$ cat config.mk
export PLATFORM = asap7
export DESIGN_NAME = sevenseg_decoder_4_flat
export DESIGN_NICKNAME = d
export VERILOG_FILES = /design/src/rtl/sevenseg_pkg.sv /design/src/rtl/sevenseg_decoder_4_if.sv /design/src/rtl/sevenseg_lut.sv /design/src/rtl/sevenseg_decoder_4.sv /design/src/flat_wrapper.sv
export SDC_FILE = /design/constraint.sdc
export NUM_CORES = 1
export LEC_CHECK = 0
export BUFFER_PORTS_ARGS = -buffer_cell BUFx2_ASAP7_75t_R
export CORE_MARGIN = 0.75
export CORE_UTILIZATION = 45
export CORNER = WC
export CTS_CLUSTER_DIAMETER = 10
export DETAILED_ROUTE_END_ITERATION = 6
export PLACE_DENSITY = 0.68
export SYNTH_ARGS = -nofsm -noshare
export SYNTH_HDL_FRONTEND = slang
export SYNTH_HIERARCHICAL = 1
export SYNTH_MINIMUM_KEEP_SIZE = 0
export SYNTH_SLANG_ARGS = --single-unit
$ cat constraint.sdc
# times in ps, capacitances in fF
create_clock -name clk -period 1000 [get_ports clk]
set_input_delay 200 -clock clk [delete_from_list [all_inputs] [get_ports clk]]
set_output_delay 200 -clock clk [all_outputs]
set_load 2 [all_outputs]
$ cat src/rtl/sevenseg_pkg.sv
// Shared seven-segment definitions used by both the encode and decode sides.
// Latency: n/a (types and constants only).
// Backpressure: n/a.
//   STATE_T   : decoder FSM states
//   SEG_W     : segment bus width (bit6=a .. bit0=g, 1 = lit)
//   DIGIT_W   : hex digit width
//   SEG_0..F  : canonical segment pattern for each digit
package sevenseg_pkg;

  localparam int unsigned SEG_W   = 7;
  localparam int unsigned DIGIT_W = 4;

  typedef enum logic [1:0] {
    EMPTY = 2'd0,
    TRACK = 2'd1,
    HOLD  = 2'd2
  } STATE_T;

  //                                             abcdefg
  localparam logic [SEG_W-1:0] SEG_0 = 7'b1111110;
  localparam logic [SEG_W-1:0] SEG_1 = 7'b0110000;
  localparam logic [SEG_W-1:0] SEG_2 = 7'b1101101;
  localparam logic [SEG_W-1:0] SEG_3 = 7'b1111001;
  localparam logic [SEG_W-1:0] SEG_4 = 7'b0110011;
  localparam logic [SEG_W-1:0] SEG_5 = 7'b1011011;
  localparam logic [SEG_W-1:0] SEG_6 = 7'b1011111;
  localparam logic [SEG_W-1:0] SEG_7 = 7'b1110000;
  localparam logic [SEG_W-1:0] SEG_8 = 7'b1111111;
  localparam logic [SEG_W-1:0] SEG_9 = 7'b1111011;
  localparam logic [SEG_W-1:0] SEG_A = 7'b1110111;
  localparam logic [SEG_W-1:0] SEG_B = 7'b0011111;
  localparam logic [SEG_W-1:0] SEG_C = 7'b1001110;
  localparam logic [SEG_W-1:0] SEG_D = 7'b0111101;
  localparam logic [SEG_W-1:0] SEG_E = 7'b1001111;
  localparam logic [SEG_W-1:0] SEG_F = 7'b1000111;

endpackage

$ cat src/rtl/sevenseg_decoder_4_if.sv
// Segment-bus link between a segment source and the seven-segment decoder.
// Latency: n/a (wires only).
// Backpressure: none; the segment bus is sampled every clock.
//   enable : source -> decoder, freezes FSM/counter/outputs when low
//   seg    : source -> decoder, raw segment pattern
//   value/valid/update/err : decoder -> consumer, recovered digit and strobes
interface sevenseg_decoder_4_if;
  import sevenseg_pkg::*;

  logic               enable;
  logic [SEG_W-1:0]   seg;
  logic [DIGIT_W-1:0] value;
  logic               valid;
  logic               update;
  logic               err;

  // Source / stimulus side.
  modport master (
    output enable,
    output seg,
    input  value,
    input  valid,
    input  update,
    input  err
  );

  // Decoder side.
  modport slave (
    input  enable,
    input  seg,
    output value,
    output valid,
    output update,
    output err
  );

endinterface

$ cat src/rtl/sevenseg_lut.sv
// Combinational segment-pattern to hex-digit lookup (exact match only).
// Latency: 0 cycles, purely combinational.
// Backpressure: none.
//   seg_i   : segment pattern, bit6=a .. bit0=g
//   hit_o   : pattern is a recognised digit
//   digit_o : decoded digit, 0 when hit_o is low
// SEVENSEG_HEX_EN defined: A-F are recognised; otherwise only 0-9 are.
module sevenseg_lut
  import sevenseg_pkg::*;
(
  input  logic [SEG_W-1:0]   seg_i,
  output logic               hit_o,
  output logic [DIGIT_W-1:0] digit_o
);

  always_comb begin
    hit_o   = 1'b1;
    digit_o = 4'h0;
    case (seg_i)
      SEG_0:   digit_o = 4'h0;
      SEG_1:   digit_o = 4'h1;
      SEG_2:   digit_o = 4'h2;
      SEG_3:   digit_o = 4'h3;
      SEG_4:   digit_o = 4'h4;
      SEG_5:   digit_o = 4'h5;
      SEG_6:   digit_o = 4'h6;
      SEG_7:   digit_o = 4'h7;
      SEG_8:   digit_o = 4'h8;
      SEG_9:   digit_o = 4'h9;
`ifdef SEVENSEG_HEX_EN
      SEG_A:   digit_o = 4'hA;
      SEG_B:   digit_o = 4'hB;
      SEG_C:   digit_o = 4'hC;
      SEG_D:   digit_o = 4'hD;
      SEG_E:   digit_o = 4'hE;
      SEG_F:   digit_o = 4'hF;
`endif
      // Blank, partial and (decimal build) letter patterns all land here.
      default: hit_o = 1'b0;
    endcase
  end

endmodule

$ cat src/rtl/sevenseg_decoder_4.sv
// Seven-segment receive decoder: debounces the segment bus and recovers the hex digit.
// Latency: outputs change STABLE_CYCLES edges after a new pattern first reaches seg_q.
// Backpressure: none; enable low freezes FSM/counter/outputs, input register keeps sampling.
//   clk    : only clock, rising edge
//   reset  : asynchronous, active-high, clears all state
//   bus    : slave modport (enable, seg in; value, valid, update, err out)
// SEVENSEG_HEX_EN (applied in sevenseg_lut) widens recognition from 0-9 to 0-F.
module sevenseg_decoder_4
  import sevenseg_pkg::*;
#(
  parameter int unsigned STABLE_CYCLES = 3  // legal 2..15
) (
  input  logic                  clk,
  input  logic                  reset,
  sevenseg_decoder_4_if.slave   bus
);

  localparam logic [3:0] CNT_LAST = 4'(STABLE_CYCLES);
  localparam logic [3:0] CNT_PRE  = 4'(STABLE_CYCLES - 1);

  STATE_T             state_q, state_d;
  logic [SEG_W-1:0]   seg_q;
  logic [SEG_W-1:0]   cand_q, cand_d;
  logic [3:0]         cnt_q, cnt_d;
  logic [DIGIT_W-1:0] value_q, value_d;
  logic               valid_q, valid_d;
  logic               update_q, update_d;
  logic               err_q, err_d;

  logic               lut_hit;
  logic [DIGIT_W-1:0] lut_digit;

  // Decoding seg_q is enough: an accept only happens when seg_q == candidate.
  sevenseg_lut u_lut (
    .seg_i   (seg_q),
    .hit_o   (lut_hit),
    .digit_o (lut_digit)
  );

  always_ff @(posedge clk or posedge reset) begin
    if (reset) begin
      state_q  <= EMPTY;
      seg_q    <= '0;
      cand_q   <= '0;
      cnt_q    <= '0;
      value_q  <= '0;
      valid_q  <= 1'b0;
      update_q <= 1'b0;
      err_q    <= 1'b0;
    end else begin
      state_q  <= state_d;
      seg_q    <= bus.seg;
      cand_q   <= cand_d;
      cnt_q    <= cnt_d;
      value_q  <= value_d;
      valid_q  <= valid_d;
      update_q <= update_d;
      err_q    <= err_d;
    end
  end

  always_comb begin
    state_d  = state_q;
    cand_d   = cand_q;
    cnt_d    = cnt_q;
    value_d  = value_q;
    valid_d  = valid_q;
    // Strobes drop every cycle, so a frozen (enable low) cycle never stretches a pulse.
    update_d = 1'b0;
    err_d    = 1'b0;

    if (bus.enable) begin
      case (state_q)
        EMPTY: begin
          cand_d  = seg_q;
          cnt_d   = 4'd1;
          state_d = TRACK;
        end

        TRACK: begin
          if (seg_q != cand_q) begin
            cand_d = seg_q;
            cnt_d  = 4'd1;
          end else if (cnt_q == CNT_PRE) begin
            // This sample completes the run: accept and park in HOLD.
            cnt_d   = CNT_LAST;
            state_d = HOLD;
            if (lut_hit) begin
              value_d  = lut_digit;
              valid_d  = 1'b1;
              update_d = !valid_q || (lut_digit != value_q);
            end else begin
              err_d = 1'b1;
            end
          end else begin
            cnt_d = cnt_q + 4'd1;
          end
        end

        HOLD: begin
          // A held pattern is never re-accepted; only a change restarts tracking.
          if (seg_q != cand_q) begin
            cand_d  = seg_q;
            cnt_d   = 4'd1;
            state_d = TRACK;
          end
        end

        default: begin
          state_d = EMPTY;
        end
      endcase
    end
  end

  assign bus.value  = value_q;
  assign bus.valid  = valid_q;
  assign bus.update = update_q;
  assign bus.err    = err_q;

endmodule

$ cat src/flat_wrapper.sv
// flat-port wrapper written by rule: the top's interface ports become plain ports
module sevenseg_decoder_4_flat import sevenseg_pkg::*;
#(
  parameter int unsigned STABLE_CYCLES = 3                
)
  (clk, reset, bus_enable, bus_seg, bus_value, bus_valid, bus_update, bus_err);
  sevenseg_decoder_4_if bus_i ();
  input  logic clk;
  input  logic reset;
  input wire logic [$bits(bus_i.enable)-1:0] bus_enable;
  input wire logic [$bits(bus_i.seg)-1:0] bus_seg;
  output wire logic [$bits(bus_i.value)-1:0] bus_value;
  output wire logic [$bits(bus_i.valid)-1:0] bus_valid;
  output wire logic [$bits(bus_i.update)-1:0] bus_update;
  output wire logic [$bits(bus_i.err)-1:0] bus_err;
  assign bus_i.enable = bus_enable;
  assign bus_i.seg = bus_seg;
  assign bus_value = bus_i.value;
  assign bus_valid = bus_i.valid;
  assign bus_update = bus_i.update;
  assign bus_err = bus_i.err;
  sevenseg_decoder_4 #(.STABLE_CYCLES(STABLE_CYCLES)) u_core (.clk(clk), .reset(reset), .bus(bus_i));
endmodule
==> results of run 1 <==
[worst max path at each step]
stage                                    from                         endpoint  slack, ps  depth (start not counted)
finish              u_core/seg_q[3]$_DFF_PP0_  u_core/bus.value[0]$_DFFE_PP0P_        489                          8
global route        u_core/seg_q[3]$_DFF_PP0_  u_core/bus.value[0]$_DFFE_PP0P_        465                          8
CTS                 u_core/seg_q[3]$_DFF_PP0_  u_core/bus.value[0]$_DFFE_PP0P_        493                          8
detailed placement  u_core/seg_q[3]$_DFF_PP0_  u_core/bus.value[0]$_DFFE_PP0P_        495                          8
global placement    u_core/seg_q[3]$_DFF_PP0_  u_core/bus.value[0]$_DFFE_PP0P_        512                          8
floorplan           u_core/seg_q[3]$_DFF_PP0_  u_core/bus.value[0]$_DFFE_PP0P_        526                          8
[report_power, final]
part           switching, mW  leakage (nW)  total [mW]  internal (mW)
Sequential          0.000932          68.4      0.0212         0.0202
Clock                0.00724          7.07      0.0130        0.00574
Combinational        0.00446           186     0.00799        0.00334
[state kept, by name, indices dropped and copies added (netlist names)]
signal / cells
u_core/cand_q: 7
u_core/seg_q: 7
u_core/bus.value: 4
u_core/cnt_q: 4
u_core/state_q: 2
u_core/bus.err: 1
u_core/bus.update: 1
u_core/bus.valid: 1
[per-layer routing]
layer  track usage [%]  vias to the layer above  wire length (µm)
M1                   -                      626                 -
M2                15.4                      891               153
M3                14.4                       70               202
M4                1.40                        6                24
M5                1.47                        0                 6
M6                   0                        0                 0
M7                   0                        -                 0
[stage by stage]
stage          setup WS [ps]  hold slack, ps  instance area (µm²)  util (%)
3_5_place_dp             495            86.9                 27.0      53.6
2_1_floorplan            526            82.2                 24.7         -
6_report                 489            83.6                 27.5      54.5
4_1_cts                  493            84.3                 27.5      54.5
3_3_place_gp             512            85.8                 27.0      53.6
5_1_grt                  465            87.2                 27.5      54.5
[placed cells by master, fill, tap and decap left out, drive strengths merged]
cell type	instances
INV	35
DFFASRHQN	27
TIEHI	27
BUF	21
AND4	18
AND2	14
XNOR2	11
AND3	11
AOI22	7
AND5	5
AOI21	5
AO21	3
AO221	3
OR4	3
NAND2	2
OA21	2
AO31	2
NAND3	2
NOR2	2
OR3	1
OA31	1
AOI211	1
OR5	1
OR2	1
AO33	1
[cells by family after synthesis]
kind of cell | count (synthesis) | synth area share [%]
xor+xnor | 11 | 7.48
buf+inv | 39 | 8.35
other cells | 1 | 0.186
simple gates | 60 | 25.7
compound gates | 25 | 14.9
flops | 27 | 43.4
[worst reg2reg max path, stage delays in order (launching register included)]
cell,delay [ps]
DFFASRHQNx1,117
INVx1,57
OR4x2,44
INVx1,14
AO33x2,65
OR4x2,74
AND5x1,56
NAND3x1,64
AOI21x1,26
[cell type report]
| class | count | area (µm²) | area share (%) |
|---|---|---|---|
| Tie cell | 27 | 1.18 | 4.30 |
| Sequential cell | 27 | 10.2 | 37.3 |
| Inverter | 35 | 1.53 | 5.58 |
| Tap cell | 52 | 1.52 | 5.52 |
| Multi-Input combinational cell | 96 | 11.3 | 41.3 |
| Clock buffer | 4 | 0.423 | 1.54 |
| Timing Repair Buffer | 17 | 1.24 | 4.51 |
==> reports/results.tsv, run 1 <==
stage	metric	value	unit
outcome	status	completed	
synthesis	most frequent cell after synthesis	INVx1	
routing	Routed WL	386	µm
sta	Final Hold Fails	0	
grt	GRT Overall Usage	6.76	%
floorplanning	DIE HEIGHT	8.74	µm
sta	Final period util	51.1	%
worst_setup_path	Worst R2R Setup Slack	489	ps
sta	Final min period	511	ps
routing	vias per cell	6.17	
floorplanning	Starting Density	46.8	%
worst_setup_path	CP delay by family, top	simple AND/OR/NAND/NOR gates	
power_and_ir_drop	PD cells	1540	nW/µm²
placement	Buffers on Ports	16	
routing	routed vias	1593	
placement	gpl congestion	0.518	
clocking	cts hold-fix bufs	0	
synthesis	Mean Syn Cell Area	0.145	µm²
grt	grt total ovfl	0	
worst_setup_path	CP endpoint kind	flip-flop	
floorplanning	# rows	26	
sta	post-route setup TNS	0	ps
grt	global-route wire length before repair	685	µm
routing	DR WL/cell	1.50	µm
power_and_ir_drop	total power	0.0422	mW
sta	max-slew violations	0	
synthesis	Yosys top cell area share	43.4	%
worst_setup_path	Critical Path Max Stage Delay	117	ps
sta	Post-Route Skew	7.83	ps
worst_setup_path	WS Path Type	reg2reg	
sta	final setup violating endpoints	0	
routing	# DRC	0	
hold_path	Hold Startpoint	u_core/cand_q[3]$_DFFE_PP0P_	
placement	dpl hpwl	301	µm
synthesis	synth cell count leaders	INVx1, DFFASRHQNx1, AND2x2	
power_and_ir_drop	leakage	261	nW
cells_and_area	synthesis-to-finish area growth	16.4	%
clocking	H-tree depth	1	
synthesis	Syn. warnings	34	
floorplanning	Die X	8.74	µm
synthesis	post-synthesis cell type count	28	
cells_and_area	Non-Filler Instances	258	
hold_path	hold path endpoint	u_core/cand_q[3]$_DFFE_PP0P_	
synthesis	Cell Area, Synth	23.6	µm²
worst_setup_path	WP buf/inv	2	
clocking	Resize count post-CTS	0	
clocking	post-CTS setup buffers	0	
worst_setup_path	FF-to-FF End	u_core/bus.value[0]$_DFFE_PP0P_	
synthesis	register bit total from synthesis	27	
synthesis	ys async rst share	100	%
run	max-cap viol count	0	
clocking	total CTS buffers	3	
clocking	CTS sink count	27	
cells_and_area	fin nets	217	
sta	fmax	1.96	GHz
clocking	Reg clk slew, reported paths	69	ps
hold_path	Hold Path Class	reg2reg	
floorplanning	full die area	76.4	µm²
hold_path	hold depth	1	
worst_setup_path	slowest CP cell	DFFASRHQNx1	
worst_setup_path	FF-to-FF path depth	8	
routing	Final ANT Viol Nets	0	
synthesis	dominant synthesized flop cell	DFFASRHQNx1	
cells_and_area	layout cell share with drive strength beyond 1	31.6	%
clocking	Skew-Pair Late Insertion Delay	75	ps
floorplanning	CORE AREA	50.4	µm²
grt	largest net degree at the start of global routing	28	
cells_and_area	Filler Cells Inserted	264	
sta	slew margin rel.	45.8	%
worst_setup_path	crit path max fanout	8	
synthesis	ranking of synthesized cells by area	DFFASRHQNx1, XNOR2x2, INVx1	
clocking	CTS Buffer Depth	2	
worst_setup_path	worst path required time	1081	ps
clocking	Root Buffer	BUFx2	
worst_setup_path	crit path DAT	592	ps
grt	vias in the first global route	1556	
sta	RSZ-0062 raised after global routing	no	
worst_setup_path	worst path cell trace	INVx1, OR4x2, INVx1, AO33x2, OR4x2, AND5x1, NAND3x1, AOI21x1	
worst_setup_path	Worst Setup Start Kind	flip-flop	
cells_and_area	ANT cells	0	
clocking	TritonCTS clock tree	built	
worst_setup_path	r2r startpoint	u_core/seg_q[3]$_DFF_PP0_	
routing	initial DRC count	43	
power_and_ir_drop	VDD IR max	0.000436	V
synthesis	Mapped Cells	163	
routing	drt pass-1 iters	2	
placement	dpl cells	254	
synthesis	cell taking the most area after synthesis	DFFASRHQNx1	
sta	Least-Margin Pin Slew	173	ps
synthesis	sequential cell area fraction in the yosys report	43.4	%
floorplanning	# IOs	17	
Note: power is estimated with default switching activity, not from simulation.
==> run 2: changes to the inputs <==
Settings changed: ABC_AREA from default to 1.
Clock period 1000 ps to 506 ps, I/O delays scaled along.
==> run 2 against run 1 <==
  * Combinational power grew to 7.4 times the previous value
  * Clock skew up 2.9 ps
  * Critical endpoint is now u_core/bus.value[1]$_DFFE_PP0P_
  * Wire length down 1.8%
  * Synthesized area is 18% higher
==> reports/results.tsv, run 2 <==
stage	metric	value	unit	change
worst_setup_path	crit path DAT	536	ps	was 592 ps
sta	Least-Margin Pin Slew	188	ps	was 173 ps
cells_and_area	Non-Filler Instances	308		was 258
floorplanning	Die X	9.35	µm	was 8.74 µm
grt	GRT Overall Usage	6.15	%	was 6.76%
routing	Final ANT Viol Nets	0		unchanged
clocking	CTS sink count	27		unchanged
routing	WL M4	21	µm	was 24 µm
sta	Post-Route Skew	10.7	ps	was 7.83 ps
clocking	Skew-Pair Late Insertion Delay	79	ps	was 75 ps
power_and_ir_drop	VDD IR max	0.00110	V	was 0.000436 V
placement	placed inst area	32.0	µm²	was 27.0 µm²
floorplanning	# IOs	17		unchanged
synthesis	Syn. warnings	34		unchanged
worst_setup_path	slowest CP cell	DFFASRHQNx1		unchanged
synthesis	simple-gate portion of the synthesized area	30.9	%	was 25.7%
routing	drt pass-1 iters	2		unchanged
worst_setup_path	WS Path Type	reg2reg		unchanged
sta	RSZ-0062 raised after global routing	no		unchanged
worst_setup_path	worst path cell trace	INVx1, INVx2, NOR2x1, NAND2x2, AOI21x1, NOR2x2, NAND3x2, AND2x2, INVx1, OR2x2, OAI21x1		was INVx1, OR4x2, INVx1, AO33x2, OR4x2, AND5x1, NAND3x1, AOI21x1
synthesis	Yosys top cell area share	36.9	%	was 43.4%
worst_setup_path	Worst Setup Start Kind	flip-flop		unchanged
sta	Final Hold Fails	0		unchanged
sta	slew margin rel.	41.3	%	was 45.8%
worst_setup_path	Critical Path Max Stage Delay	112	ps	was 117 ps
worst_setup_path	CP most frequent cell	INVx1		
synthesis	synth cell count leaders	INVx1, DFFASRHQNx1, OAI21x1		was INVx1, DFFASRHQNx1, AND2x2
placement	gpl congestion	0.541		was 0.518
cells_and_area	Top Registers	u_core/cand_q: 7 flops, u_core/seg_q: 7 flops		unchanged
routing	# DRC	0		unchanged
worst_setup_path	worst path required time	562	ps	was 1081 ps
cells_and_area	ANT cells	0		unchanged
synthesis	Mean Syn Cell Area	0.140	µm²	was 0.145 µm²
clocking	Root Buffer	BUFx2		unchanged
grt	largest net degree at the start of global routing	16		was 28
synthesis	adder-cell share of the synthesized area	0	%	unchanged
power_and_ir_drop	leakage	294	nW	was 261 nW
routing	Routed WL	379	µm	was 386 µm
sta	Final period util	94.8	%	was 51.1%
routing	initial DRC count	13		was 43
floorplanning	CORE AREA	59.2	µm²	was 50.4 µm²
clocking	post-CTS setup buffers	0		unchanged
floorplanning	full die area	87.5	µm²	was 76.4 µm²
grt	grt total ovfl	0		unchanged
synthesis	ys async rst share	100	%	unchanged
cells_and_area	Final Instance Area	32.7	µm²	was 27.5 µm²
cells_and_area	most frequent cells in the layout	INVx1, BUFx2, OAI21x1, DFFASRHQNx1, TIEHIx1		was INVx1, DFFASRHQNx1, TIEHIx1
routing	WL M2	156	µm	was 153 µm
routing	vias per cell	5.45		was 6.17
clocking	CTS Buffer Depth	2		unchanged
routing	M3 routed WL	194	µm	was 202 µm
synthesis	post-synthesis xor/xnor area fraction	9.25	%	was 7.48%
synthesis	dominant synthesized flop cell	DFFASRHQNx1		unchanged
hold_path	Hold Path Class	in2reg		was reg2reg
worst_setup_path	WP buf/inv	3		was 2
power_and_ir_drop	PD cells	4340	nW/µm²	was 1540 nW/µm²
cells_and_area	synthesis-to-finish area growth	17.7	%	was 16.4%
placement	dpl hpwl	320	µm	was 301 µm
sta	post-route setup TNS	0	ps	unchanged
synthesis	post-synthesis cell type count	26		was 28
floorplanning	Starting Density	46.9	%	was 46.8%
grt	vias in the first global route	1610		was 1556
sta	Final min period	480	ps	was 511 ps
synthesis	most frequent cell after synthesis	INVx1		unchanged
sta	max-slew violations	0		unchanged
cells_and_area	fin nets	263		was 217
clocking	TritonCTS clock tree	built		unchanged
outcome	status	completed		unchanged
synthesis	Compound-Gate Fraction of Synth Area	15.7	%	was 14.9%
grt	global-route wire length before repair	703	µm	was 685 µm
synthesis	Mapped Cells	198		was 163
worst_setup_path	CP delay by family, top	simple AND/OR/NAND/NOR gates		unchanged
routing	routed vias	1679		was 1593
worst_setup_path	crit path max fanout	6		was 8
cells_and_area	layout cell share with drive strength beyond 1	28.2	%	was 31.6%
worst_setup_path	CP endpoint kind	flip-flop		unchanged
clocking	H-tree depth	1		unchanged
floorplanning	DIE HEIGHT	9.35	µm	was 8.74 µm
synthesis	ranking of synthesized cells by area	DFFASRHQNx1, OAI21x1, NAND2x1		was DFFASRHQNx1, XNOR2x2, INVx1
floorplanning	# rows	28		was 26
synthesis	cell taking the most area after synthesis	DFFASRHQNx1		unchanged
synthesis	sequential cell area fraction in the yosys report	36.9	%	was 43.4%
placement	Buffers on Ports	16		unchanged
sta	final setup violating endpoints	0		unchanged
synthesis	register bit total from synthesis	27		unchanged
placement	dpl cells	301		was 254
routing	DR WL/cell	1.23	µm	was 1.50 µm
sta	fmax	2.08	GHz	was 1.96 GHz
run	max-cap viol count	0		unchanged
clocking	total CTS buffers	3		unchanged
cells_and_area	most common cell after layout, fill and taps aside	INVx1		unchanged
synthesis	Cell Area, Synth	27.7	µm²	was 23.6 µm²
clocking	Reg clk slew, reported paths	69	ps	about the same
synthesis	largest family of logic cells by synthesized area	simple AND/OR/NAND/NOR gates		unchanged
power_and_ir_drop	total power	0.142	mW	was 0.0422 mW
## run 2: cell types whose count changed after synthesis, sizes merged, moves of 5 or more
| cell | previous run | this run |
|---|---|---|
| NAND3 | 2 | 10 |
| AND4 | 18 | 3 |
| NAND2 | 2 | 30 |
| AOI22 | 7 | 1 |
| XOR2 | 0 | 9 |
| NOR2 | 2 | 20 |
| OAI21 | 0 | 27 |
| AND3 | 11 | 6 |
| AND2 | 14 | 4 |
## run 2: cell type report
type | instances | area (µm²)
Sequential cell | 27 | 10.2
Multi-Input combinational cell | 129 | 15.5
Tap cell | 56 | 1.63
Clock buffer | 4 | 0.423
Tie cell | 27 | 1.18
Timing Repair Buffer | 26 | 1.92
Fill cell | 340 | 26.5
Inverter | 39 | 1.78
## run 2: worst paths after layout
check	startpoint	to	slack [ps]	cells after the start
max	u_core/seg_q[3]$_DFF_PP0_	u_core/bus.value[1]$_DFFE_PP0P_	26	11
min	bus_seg[2]	u_core/seg_q[2]$_DFF_PP0_	11	1
max reg2reg	u_core/seg_q[3]$_DFF_PP0_	u_core/bus.value[1]$_DFFE_PP0P_	26	11
min reg2reg	u_core/bus.valid$_DFFE_PP0P_	u_core/bus.valid$_DFFE_PP0P_	81	1
max in group asynchronous	reset	u_core/seg_q[2]$_DFF_PP0_	320	3
min in group asynchronous	reset	u_core/bus.err$_DFF_PP0_	56	2
## run 2: what timing repair did
action	in CTS	in global routing
setup endpoints to repair	0	5
hold buffers	0	3
resized for setup	0	2
hold endpoints to repair	0	3
## run 2: layer usage
layer | vias to the layer above | part of all wire (%) | track usage (%)
M5 | 0 | 1.6 | 1.47
M1 | 695 | - | -
M6 | 0 | 0 | 0
M4 | 7 | 5.5 | 1.41
M2 | 932 | 41 | 14.5
M3 | 45 | 51 | 12.5
M7 | - | 0 | 0
## run 2: cells by family after synthesis
family,Yosys count
buf+inv,41
flops,27
compound gates,37
other cells,1
simple gates,76
xor+xnor,16
## run 2: stage by stage
step / hold WS (ps) / util [%] / setup WS [ps]
floorplan: 78.2 / - / 11.7
global placement: 82.4 / 54.0 / 31.6
detailed placement: 84.3 / 54.0 / 26.1
CTS: 5.84 / 54.8 / 19.0
global route: 5.15 / 55.2 / 2.65
finish: 11.5 / 55.2 / 26.3
## run 2: power by group
| group | leakage [nW] | internal (mW) | total [mW] | switching [mW] |
|---|---|---|---|---|
| clock | 7.07 | 0.0113 | 0.0266 | 0.0152 |
| sequential | 60.5 | 0.0469 | 0.0558 | 0.00888 |
| combinational | 227 | 0.0247 | 0.0595 | 0.0346 |
| total | 294 | 0.0829 | 0.142 | 0.0587 |
